==> config.mk <==
export PLATFORM = ihp-sg13g2
export DESIGN_NAME = cim_add_column
export DESIGN_NICKNAME = d
export VERILOG_FILES = /design/src/rtl/cim_add_column.sv
export SDC_FILE = /design/constraint.sdc
export NUM_CORES = 1
export LEC_CHECK = 0
export BUFFER_PORTS_ARGS = -buffer_cell sg13g2_buf_2
export CORE_MARGIN = 35
export CORE_UTILIZATION = 54
export CTS_BUF_LIST = sg13g2_buf_8
export DETAILED_ROUTE_END_ITERATION = 10
export PLACE_DENSITY = 0.9
export REMOVE_ABC_BUFFERS = 1
export SYNTH_ARGS = -nofsm -noshare
export SYNTH_HDL_FRONTEND = slang
export SYNTH_SLANG_ARGS = --single-unit
==> constraint.sdc <==
create_clock -name clk -period 1.58 [get_ports clk]
set_input_delay 0.079 -clock clk [delete_from_list [all_inputs] [get_ports clk]]
set_output_delay 0.079 -clock clk [all_outputs]
set_load 0.005 [all_outputs]
==> src/rtl/cim_add_column.sv <==
// Array-side responder for the bit-serial add sequencer: operand/result rows,
// per-column carry latches, protocol checker and DONE-triggered result capture.

// One adder column: v1/v2 operand rows, result row p, carry latch, captured sum.
module cim_add_lane #(
  parameter int BITS = 8
) (
  input  logic            clk,
  input  logic            rst_n,
  input  logic            ld,
  input  logic [BITS-1:0] ld_a,
  input  logic [BITS-1:0] ld_b,
  input  logic [BITS-1:0] rwl,
  input  logic [BITS-1:0] wwl,   // already gated to a legal one-hot or zero
  input  logic            c_en,
  input  logic            clr,
  input  logic            cap,
  output logic [BITS:0]   res
);
  logic [BITS-1:0] v1, v2, p;
  logic            carry;
  logic            a, b, s, maj;

  // Bitline read: the selected cell drives the line, no selection reads 0.
  assign a   = |(v1 & rwl);
  assign b   = |(v2 & rwl);
  assign s   = a ^ b ^ carry;
  assign maj = (a & b) | (a & carry) | (b & carry);

  // Operand load, result write, carry update and sum capture; CLR wins over writes.
  always_ff @(posedge clk or negedge rst_n) begin
    if (!rst_n) begin
      v1    <= '0;
      v2    <= '0;
      p     <= '0;
      carry <= 1'b0;
      res   <= '0;
    end else begin
      if (ld) begin
        v1 <= ld_a;
        v2 <= ld_b;
      end
      if (clr) begin
        carry <= 1'b0;
        p     <= '0;
        res   <= '0;
      end else begin
        if (c_en) carry <= maj;
        p <= (p & ~wwl) | ({BITS{s}} & wwl);
        if (cap) res <= {carry, p};
      end
    end
  end
endmodule

module cim_add_column #(
  parameter int BITS = 8,
  parameter int COLS = 4
) (
  input  logic                   clk,
  input  logic                   rst_n,
  input  logic                   ld_en,
  input  logic [COLS*BITS-1:0]   ld_a,
  input  logic [COLS*BITS-1:0]   ld_b,
  input  logic [BITS-1:0]        RWLv1,
  input  logic [BITS-1:0]        RWLv2,
  input  logic [BITS-1:0]        WWLp,
  input  logic                   C_EN,
  input  logic                   CLR,
  input  logic                   DONE,
  output logic [COLS*(BITS+1)-1:0] sum,
  output logic                   sum_valid,
  output logic                   proto_err
);
  logic                       idle, ld_ok, wr_ok, done_q, done_rise, viol;
  logic [BITS-1:0]            wwl_g;
  logic [COLS-1:0][BITS:0]    res;

  assign idle      = (RWLv1 == '0) && (RWLv2 == '0) && (WWLp == '0);
  assign ld_ok     = ld_en && idle;
  // A multi-hot write wordline performs no write at all.
  assign wr_ok     = $onehot(WWLp);
  assign wwl_g     = wr_ok ? WWLp : '0;
  assign done_rise = DONE && !done_q;

  assign viol = (RWLv1 != RWLv2)
             || ((RWLv1 != '0) && !$onehot(RWLv1))
             || ((WWLp  != '0) && !wr_ok)
             || ((WWLp  != '0) && (WWLp != RWLv1))
             || (C_EN && (RWLv1 == '0))
             || (ld_en && !idle);

  genvar c;
  generate
    for (c = 0; c < COLS; c++) begin : g_col
      cim_add_lane #(.BITS(BITS)) u_lane (
        .clk   (clk),
        .rst_n (rst_n),
        .ld    (ld_ok),
        .ld_a  (ld_a[c*BITS +: BITS]),
        .ld_b  (ld_b[c*BITS +: BITS]),
        .rwl   (RWLv1),
        .wwl   (wwl_g),
        .c_en  (C_EN),
        .clr   (CLR),
        .cap   (done_rise),
        .res   (res[c])
      );
      assign sum[c*(BITS+1) +: BITS+1] = res[c];
    end
  endgenerate

  // DONE edge detect, result-valid flag and sticky protocol flag.
  always_ff @(posedge clk or negedge rst_n) begin
    if (!rst_n) begin
      done_q    <= 1'b0;
      sum_valid <= 1'b0;
      proto_err <= 1'b0;
    end else begin
      done_q <= DONE;
      if (CLR)            sum_valid <= 1'b0;
      else if (done_rise) sum_valid <= 1'b1;
      if (viol)           proto_err <= 1'b1;
    end
  end
endmodule

==> impl_metrics.yaml, run 1 <==
placement:
  dp_hpwl_um: 21000
  dpl_cell_area_um2: 12800
  port-buffer-count: 131
  gp_congestion: 0.608
sta:
  grt_setup_unrepaired: "false"
  finalHoldViolCount: 0
  slew_headroom_pct: 84.6
  final_max_slew_viol_count: 0
  worst_slew_pin_slew_ps: 386
  fmax_ghz: 0.697
  finalCritPeriodShare_pct: 90.8
  fin_skew_ps: 9.71
  drv_fanout: 1
  min_period_ps: 1440
  finalSetupViolations: 0
setup_path:
  critPathLaunch: "g_col[3].u_lane.v1[6]$_DFFE_PN0P_"
  slowest_delay_ps: 280
  cpMostUsedCell: "xnor2_1"
  crit_cells: 7
  path_class: "reg2reg"
  worst_setup_path_start_kind: "flip-flop"
  critical_path_buf_inv_count: 1
  crit_slowest_cell: "nand4_1"
  cp_cell_sequence: "a22oi_1 > nand4_1 > xnor2_1 > xnor2_1 > buf_1 > nand2b_1 > a21oi_1"
  critPathTopFamily: "simple AND/OR/NAND/NOR gates"
  r2r_cells: 7
  worstSetupEndpointType: "flip-flop"
  critPathArrivalTime_ps: 1600
  cp_max_fo: 8
  crit_required_ps: 1750
  regToRegStartpoint: "g_col[3].u_lane.v1[6]$_DFFE_PN0P_"
global_route:
  grt_overflow: 0
  antenna_found_initial: 0
  grt_pass1_vias: 5921
  grt_pass1_wl_um: 46900
  grt.total_usage_pct: 9.09
  grt_start_max_net_pins: 17
finish:
  post-route-util_pct: 74.4
  area_growth_pct: 31.8
  final_area_um2: 15100
  diodes: 0
  final_layout_size_suffix_gt1_share_pct: 25.8
  nets: 939
clock_tree:
  htree_levels: 5
  cts_sinks: 139
  cts-buffers-inserted: 49
  clk_latency_ps: 300
  post_cts_resize_count: 0
  cts_tree: "built"
  clk_path_buf_depth: 3
  clk_pin_slew_ps: 30
  cts-root-buf: "buf_8"
run:
  cap_violations: 0
floorplanning:
  die_x_um: 216
  initial_core_util_pct: 56.5
  rows: 37
  pin_count: 132
  placeableCoreArea_um2: 20300
  die_h_um: 216
  nWellTaps: 0
  die_area_um2: 46600
detailed_routing:
  routed_via_density: 6.79
  wl_per_cell_um: 37.4
  vias: 5795
  drt-total-wl_um: 32000
  dr.pass1.iters: 4
  drtIter0Drc: 506
  drc: 0
  ant_nets: 0
status:
  violations: "fanout limit"
  status: "complete, but fails checks"
logic_synthesis:
  syn_avg_cell_area_um2: 20.7
  synth_most_common_cell: "dfrbpq_1"
  yosysTopAreaCell: "dfrbpq_1"
  yosys_warnings: 1
  synth_top_area_share_pct: 59.3
  syn-cell-area_um2: 11500
  synth-seq-cells: 139
  ys_seq_area_share_pct: 59.3
  synth_cell_types: 26
  synth_common_cells: "139 x dfrbpq_1, 68 x a22oi_1, 64 x mux2_1, 41 x inv_1, 34 x nand2_1"
  synth_flop_cell: "dfrbpq_1"
  synthCells: 555
  yosys-top-cells-area: "dfrbpq_1 59%, mux2_1 10%, a22oi_1 6.4%, xnor2_1 2.7%, nand2b_1 2.6%"
power:
  p_per_area_nw_per_um2: 573
  p_leak_nw: 468
  vdd_drop_max_v: 0.0293
hold_path:
  min_path_type: "in2reg"
  worstHoldStart: "C_EN"
  whs_path_depth: 3
what timing repair did:
item / CTS / global route
setup endpoints to repair: 0 / 1
endpoints found under the hold margin: 69 / 0
hold buffers: 67 / 0
setup buffers: 0 / 1
layer usage:
metal / wire (um) / global-route usage (%)
Metal2: 16100 / 23.1
Metal3: 13500 / 13.7
Metal4: 2320 / 0.604
Metal5: 71 / 0
final timing paths:
check,to,slack (ps)
setup / recovery,g_col[3].u_lane.p[6]$_DFF_PN0_,140
hold / removal,proto_err$_DFFE_PN0P_,50
setup reg to reg,g_col[3].u_lane.p[6]$_DFF_PN0_,140
hold reg to reg,sum_valid$_DFFE_PN0P_,290
max in group asynchronous,g_col[3].u_lane.v1[1]$_DFFE_PN0P_,800
min in group asynchronous,g_col[1].u_lane.p[5]$_DFF_PN0_,130
layout by cell type, fill, tap and decap left out, drive strengths merged:
master	Yosys	routed
a21oi	39	39
xnor2	21	21
a22oi	68	68
nor2	8	8
a221oi	2	2
or3	1	1
xor2	5	5
nor2b	7	7
nor3	4	4
nand4	14	14
buf	40	261
dlygate4sd3	0	67
nand3	7	7
nand2b	33	33
nor4	4	4
mux2	64	64
inv	41	52
dfrbpq	139	139
o21ai	18	18
and2	6	6
nand2	34	34
cell type report:
cell class,instances,area (um2)
Clock buffer,49,1160
Clock inverter,11,59.9
Inverter,41,223
Timing Repair Buffer,279,2930
Fill cell,752,5200
Multi-Input combinational cell,335,3970
Sequential cell,139,6810
kinds of logic after synthesis:
kind of cell	Yosys count	synth area share (%)
simple gates	118	9.13
buf+inv	81	6.19
mux	64	10.1
xor+xnor	26	3.29
flops	139	59.3
compound gates	127	12.0
stage by stage:
| stage | setup TNS (ps) | hold WS (ps) | total power [mW] | std cells | worst slack (ps) |
|---|---|---|---|---|---|
| 3_5_place_dp | -273 | 181 | 5.08 | 726 | -42.0 |
| 3_3_place_gp | 0 | 181 | 5.07 | 726 | 61.7 |
| 4_1_cts | 0 | 28.6 | 8.60 | 853 | 124 |
| 5_1_grt | 0 | 42.9 | 8.85 | 854 | 22.4 |
| 6_report | 0 | 52.3 | 8.67 | 854 | 145 |
| 2_1_floorplan | -29940 | 111 | 4.86 | 515 | -468 |
registers in the layout, indices dropped and copies added, names as in the netlist:
| signal | count |
|---|---|
| g_col.u_lane.v2 | 32 |
| g_col.u_lane.res | 36 |
| sum_valid | 1 |
| proto_err | 1 |
| g_col.u_lane.carry | 4 |
| done_q | 1 |
| g_col.u_lane.v1 | 32 |
| g_col.u_lane.p | 32 |
power breakdown:
part           internal, mW  switching (mW)
clock network          2.29            1.22
registers              4.76        0.000618
logic                 0.201           0.201
total                  7.25            1.42
worst min-delay path: cells and delay by family:
kind / cells / cell delay (ps)
buf+inv: 1 / 90
compound gates: 2 / 140
(Power assumes the default switching activity.)
==> run 2: changes to the inputs <==
--- a/config.mk
+++ b/config.mk
@@ -5,12 +5,13 @@
 export SDC_FILE = /design/constraint.sdc
 export NUM_CORES = 1
 export LEC_CHECK = 0
+export ABC_AREA = 1
 export BUFFER_PORTS_ARGS = -buffer_cell sg13g2_buf_2
 export CORE_MARGIN = 35
-export CORE_UTILIZATION = 54
+export CORE_UTILIZATION = 52
 export CTS_BUF_LIST = sg13g2_buf_8
 export DETAILED_ROUTE_END_ITERATION = 10
-export PLACE_DENSITY = 0.9
+export PLACE_DENSITY = 0.89
 export REMOVE_ABC_BUFFERS = 1
 export SYNTH_ARGS = -nofsm -noshare
 export SYNTH_HDL_FRONTEND = slang
==> constraint.sdc (replaced) <==
create_clock -name clk -period 1.3 [get_ports clk]
set_input_delay 0.065 -clock clk [delete_from_list [all_inputs] [get_ports clk]]
set_output_delay 0.065 -clock clk [all_outputs]
set_load 0.01 [all_outputs]
==> run 2 against run 1 <==
Compared with the run above:
- the flow still finishes with violations (fanout limit)
- utilization down 4.4 points
- combinational power up 35%
- sequential power up 22%
- critical endpoint is now g_col[2].u_lane.p[5]$_DFF_PN0_
- largest cell class unchanged
- largest power group unchanged
==> impl_metrics.yaml, run 2 <==
global_route:
  antenna_found_initial: 0
  grt.total_usage_pct: 8.33
  grt_start_max_net_pins: 17
  grt_overflow: 0
  grt_pass1_wl_um: 47700
  grt_pass1_vias: 6193
clock_tree:
  clk_latency_ps: 310
  cts_setup_buffers: 0
  cts_tree: "built"
  cts-buffers-inserted: 49
  htree_levels: 5
  cts_sinks: 139
  clk_path_buf_depth: 3
  cts-root-buf: "buf_8"
  clk_pin_slew_ps: 30
logic_synthesis:
  syn-cell-area_um2: 12800
  yosys_warnings: 1
  yosys-top-cells-area: "dfrbpq_1 53%, nand2_1 9.9%, mux2_1 9.1%, nand2_2 5.7%, o21ai_1 3.1%"
  synth_most_common_cell: "nand2_1"
  synth_cell_types: 28
  ys_seq_area_share_pct: 53.3
  synth_flop_cell: "dfrbpq_1"
  synth_top_area_share_pct: 53.3
  synthCells: 744
  synth_common_cells: "175 x nand2_1, 139 x dfrbpq_1, 67 x nand2_2, 64 x mux2_1, 52 x inv_1"
  syn_avg_cell_area_um2: 17.2
  yosysTopAreaCell: "dfrbpq_1"
  synth-seq-cells: 139
finish:
  final_area_um2: 16600
  final_cell_mix: "174 x nand2_1, 157 x buf_2, 139 x dfrbpq_1"
  regMostFlops: "g_col.u_lane.res"
  fin_cells: 1048
  diodes: 0
  area_growth_pct: 29.8
  largest_reg_flops: 36
  final_layout_size_suffix_gt1_share_pct: 31.4
  final_common_cell: "nand2_1"
  nets: 1133
placement:
  dp_cells: 922
  dpl_cell_area_um2: 14300
  dp_hpwl_um: 21800
  port-buffer-count: 131
  gp_congestion: 0.572
  dp_slack_ps: 7.14
floorplanning:
  pin_count: 132
  die_area_um2: 51400
  die_x_um: 227
  nWellTaps: 0
  rows: 40
  die_h_um: 227
  initial_core_util_pct: 54.0
  placeableCoreArea_um2: 23700
sta:
  finalCritPeriodShare_pct: 91.7
  slew_headroom_pct: 86.3
  worst_slack_ps: 108
  final_max_slew_viol_count: 0
  finalHoldViolCount: 0
  fmax_ghz: 0.839
  finalSetupViolations: 0
  drv_fanout: 1
  worst_slew_pin_slew_ps: 343
  fin_skew_ps: 11.6
  min_period_ps: 1190
  grt_setup_unrepaired: "false"
setup_path:
  critPathLaunch: "g_col[2].u_lane.v2[5]$_DFFE_PN0P_"
  regToRegStartpoint: "g_col[2].u_lane.v2[5]$_DFFE_PN0P_"
  crit_required_ps: 1480
  regToRegSetupSlack_ps: 110
  endpoint: "g_col[2].u_lane.p[5]$_DFF_PN0_"
  path_class: "reg2reg"
  worstSetupEndpointType: "flip-flop"
  cp_max_fo: 8
  reg2reg_to: "g_col[2].u_lane.p[5]$_DFF_PN0_"
  worst_setup_path_start_kind: "flip-flop"
  critPathArrivalTime_ps: 1380
  r2r_cells: 9
power:
  p_leak_nw: 597
  p_per_area_nw_per_um2: 638
  vdd_drop_max_v: 0.0118
detailed_routing:
  drc: 0
  routed_via_density: 5.95
  vias: 6232
  ant_nets: 0
  wl_per_cell_um: 31.3
  drt-total-wl_um: 32800
  dr.pass1.iters: 5
  drtIter0Drc: 466
hold_path:
  min_path_type: "in2reg"
status:
  status: "complete, but fails checks"
  violations: "fanout limit"
run:
  cap_violations: 0
==> run 2: changes by cell type in the layout (fill, tap and decap cells not counted), moves of 10 or more <==
cell,before,now
a21oi_1,22,32
a21oi_2,17,0
a22oi_1,68,4
buf_1,60,49
inv_1,52,63
nand2_1,34,174
nand2_2,0,68
nand2b_1,33,4
nand3_1,7,21
nand4_1,14,4
nor2_1,8,33
nor2_2,0,34
o21ai_1,18,44
==> run 2: how the worst min path moves through the flow <==
stage / startpoint / to / cells after the start
detailed placement: DONE / done_q$_DFF_PN0_ / 1
floorplan: DONE / done_q$_DFF_PN0_ / 0
global placement: DONE / done_q$_DFF_PN0_ / 1
finish: C_EN / g_col[3].u_lane.carry$_DFFE_PN0P_ / 4
CTS: C_EN / g_col[2].u_lane.carry$_DFFE_PN0P_ / 4
global route: C_EN / g_col[3].u_lane.carry$_DFFE_PN0P_ / 3
==> run 2: layer usage <==
layer | vias to the layer above | track usage, % | wire length [um]
Metal5 | - | 0 | 41
Metal4 | 4 | 0.858 | 2310
Metal3 | 280 | 12.4 | 13500
Metal2 | 2864 | 21.1 | 17000
Metal1 | 3084 | - | -
==> run 2: power by group <==
group | internal (mW) | switching [mW]
Combinational | 0.271 | 0.272
Clock | 2.78 | 1.45
Sequential | 5.80 | 0.00289
Total | 8.85 | 1.72
==> run 2: final cells by class <==
type	count	area (um2)
timing repair buffer	287	3120
sequential	139	6810
fill	998	7090
clock inverter	11	59.9
inverter	54	301
multi-input combinational	508	5120
clock buffer	49	1160
==> run 2: what timing repair did <==
item / CTS / global route
endpoints found under the hold margin: 68 / 0
gates resized for setup: 0 / 1
hold buffers: 66 / 0
endpoints found under the setup margin: 0 / 6
==> run 2: metrics by stage <==
stage	power (mW)	utilization [%]	hold slack [ps]	setup TNS, ps
6_report	10.6	70.0	27.2	0
5_1_grt	10.8	70.0	31.5	0
4_1_cts	10.5	70.0	20.6	0
3_5_place_dp	6.25	60.3	166	0
3_3_place_gp	6.24	60.3	166	0
2_1_floorplan	5.96	-	97.2	-62630
==> run 2: critical path, cell delays in order (launching register included) <==
cell,delay (ps)
dfrbpq_1,200
nand2_1,70
nand2_1,70
nor2_1,70
nand2_1,110
or2_1,150
nand2b_1,80
buf_2,130
a21oi_1,120
nor2_2,50
==> run 2: logic make-up after synthesis <==
kind of cell / count (synthesis) / share of synthesized area [%]
simple gates: 349 / 23.6
flops: 139 / 53.3
buf+inv: 97 / 6.58
compound gates: 81 / 5.84
mux: 64 / 9.10
xor+xnor: 14 / 1.59
==> run 3: changes to the inputs <==
--- a/config.mk
+++ b/config.mk
@@ -7,7 +7,7 @@
 export LEC_CHECK = 0
 export ABC_AREA = 1
 export BUFFER_PORTS_ARGS = -buffer_cell sg13g2_buf_2
-export CORE_MARGIN = 35
+export CORE_MARGIN = 20
 export CORE_UTILIZATION = 52
 export CTS_BUF_LIST = sg13g2_buf_8
 export DETAILED_ROUTE_END_ITERATION = 10
==> run 3 against run 2 <==
Compared with the run above:
- the flow still finishes with violations (fanout limit)
- global-route usage grew 2.9 points
- combinational power grew 4%
- first-iteration DRC count grew 13%
- sequential power is essentially flat
- die area shrank 25%
- cell count grew 0.19%
- via count grew 3.9%
- count of clock-buffer cells in the layout is the same
- sequential cell count is the same
- clock skew shrank 0.84 ps
- cell area grew 0.42%
- highest routed layer unchanged
==> impl_metrics.yaml, run 3 (synthesis results as in run 2) <==
status:
  status: "complete, but fails checks"
  violations: "fanout limit"
setup_path:
  reg2reg_to: "g_col[3].u_lane.p[5]$_DFF_PN0_"
  slowest_delay_ps: 200
  worst_setup_path_start_kind: "flip-flop"
  critPathTopFamily: "simple AND/OR/NAND/NOR gates"
  regToRegStartpoint: "g_col[3].u_lane.v2[5]$_DFFE_PN0P_"
  crit_slowest_cell: "dfrbpq_1"
  path_class: "reg2reg"
  critPathArrivalTime_ps: 1440
  cp_cell_sequence: "nand2_1 > nand2_1 > nor2_1 > nand2_2 > or2_1 > nand2b_1 > buf_2 > a21oi_1 > nor2_2"
  cp_max_fo: 8
  r2r_cells: 9
  crit_required_ps: 1490
  cpMostUsedCell: "nand2_1"
  critical_path_buf_inv_count: 1
  worstSetupEndpointType: "flip-flop"
  regToRegSetupSlack_ps: 50
detailed_routing:
  vias: 6478
  drt-total-wl_um: 32800
  drt-metal2-wl_um: 16500
  drc: 0
  routed_via_density: 6.17
  dr_wl_metal3_um: 13000
  wl_metal4_um: 3310
  drtIter0Drc: 526
  ant_nets: 0
  dr.pass1.iters: 5
  wl_per_cell_um: 31.3
finish:
  largest_reg_flops: 36
  fin_cells: 1050
  final_cell_mix: "174 x nand2_1, 158 x buf_2, 139 x dfrbpq_1"
  nets: 1135
  area_growth_pct: 30.3
  final_layout_size_suffix_gt1_share_pct: 31.5
  diodes: 0
  regMostFlops: "g_col.u_lane.res"
  final_common_cell: "nand2_1"
power:
  p_total_mw: 10.6
  p_leak_nw: 595
  vdd_drop_max_v: 0.0109
  p_per_area_nw_per_um2: 638
sta:
  min_period_ps: 1250
  grt_setup_unrepaired: "false"
  hold_ws_ps: 20.6
  finalSetupViolations: 0
  setup-tns-final_ps: 0
  fmax_ghz: 0.798
  slew_headroom_pct: 84.9
  drv_fanout: 1
  worst_slew_pin_slew_ps: 377
  final_max_slew_viol_count: 0
  finalHoldViolCount: 0
  finalCritPeriodShare_pct: 96.4
  fin_skew_ps: 10.8
placement:
  port-buffer-count: 131
  gp_congestion: 0.589
  dp_cells: 919
  dp_hpwl_um: 20900
global_route:
  grt_pass1_vias: 6411
  antenna_found_initial: 0
  grt_start_max_net_pins: 17
  grt_overflow: 0
  grt_pass1_wl_um: 48400
  grt.total_usage_pct: 11.3
floorplanning:
  die_x_um: 197
  nWellTaps: 0
  rows: 40
  initial_core_util_pct: 54.0
  die_h_um: 197
  pin_count: 132
  placeableCoreArea_um2: 23700
  die_area_um2: 38700
run:
  cap_violations: 0
hold_path:
  min_path_type: "in2async"
clock_tree:
  clk_path_buf_depth: 3
  clk_pin_slew_ps: 30
  cts-root-buf: "buf_8"
  clk_latency_ps: 310
  cts_tree: "built"
  htree_levels: 5
  cts_sinks: 139
  cts-buffers-inserted: 49
-- run 3: how the worst max path moves through the flow --
| stage | startpoint | end | slack, ps | depth (start not counted) |
|---|---|---|---|---|
| 2_1_floorplan | WWLp[0] | g_col[0].u_lane.v1[0]$_DFFE_PN0P_ | -980 | 9 |
| 3_3_place_gp | RWLv1[0] | g_col[0].u_lane.p[4]$_DFF_PN0_ | 20 | 10 |
| 3_5_place_dp | RWLv1[0] | g_col[1].u_lane.v1[7]$_DFFE_PN0P_ | -70 | 10 |
| 4_1_cts | g_col[1].u_lane.v2[5]$_DFFE_PN0P_ | g_col[1].u_lane.p[1]$_DFF_PN0_ | 40 | 8 |
| 5_1_grt | g_col[3].u_lane.v1[1]$_DFFE_PN0P_ | g_col[3].u_lane.p[5]$_DFF_PN0_ | 5 | 9 |
| 6_report | g_col[3].u_lane.v2[5]$_DFFE_PN0P_ | g_col[3].u_lane.p[5]$_DFF_PN0_ | 50 | 9 |
-- run 3: metrics by stage --
step / util [%] / area, um2 / setup WS, ps
after detailed placement: 60.4 / 14300 / -68.0
after global placement: 60.4 / 14300 / 16.7
after floorplan: - / 12200 / -979
after CTS: 70.1 / 16600 / 37.6
final: 70.3 / 16600 / 46.5
after global routing: 70.3 / 16600 / 4.81
-- run 3: layout make-up --
| class | instances | area, um2 |
|---|---|---|
| clock inverter | 11 | 59.9 |
| timing repair buffer | 289 | 3190 |
| multi-input combinational | 508 | 5120 |
| sequential | 139 | 6810 |
| clock buffer | 49 | 1160 |
| fill | 989 | 7020 |
| inverter | 54 | 301 |
-- run 3: metal layers --
layer / vias up / track usage [%] / part of all wire (%)
Metal1: 3103 / - / -
Metal2: 2994 / 29.2 / 50
Metal3: 379 / 15.7 / 40
Metal4: 2 / 1.90 / 10
Metal5: - / 0 / 0.10
-- run 3: report_power, final --
part | internal, mW | switching (mW)
logic | 0.277 | 0.284
registers | 5.80 | 0.00286
clock network | 2.78 | 1.46
-- run 3: timing repair --
action / in CTS / in global routing
endpoints found under the hold margin: 67 / 0
hold buffers: 66 / 0
setup buffers: 1 / 4
endpoints found under the setup margin: 3 / 31
resized for setup: 0 / 1
pin swaps: 1 / 2
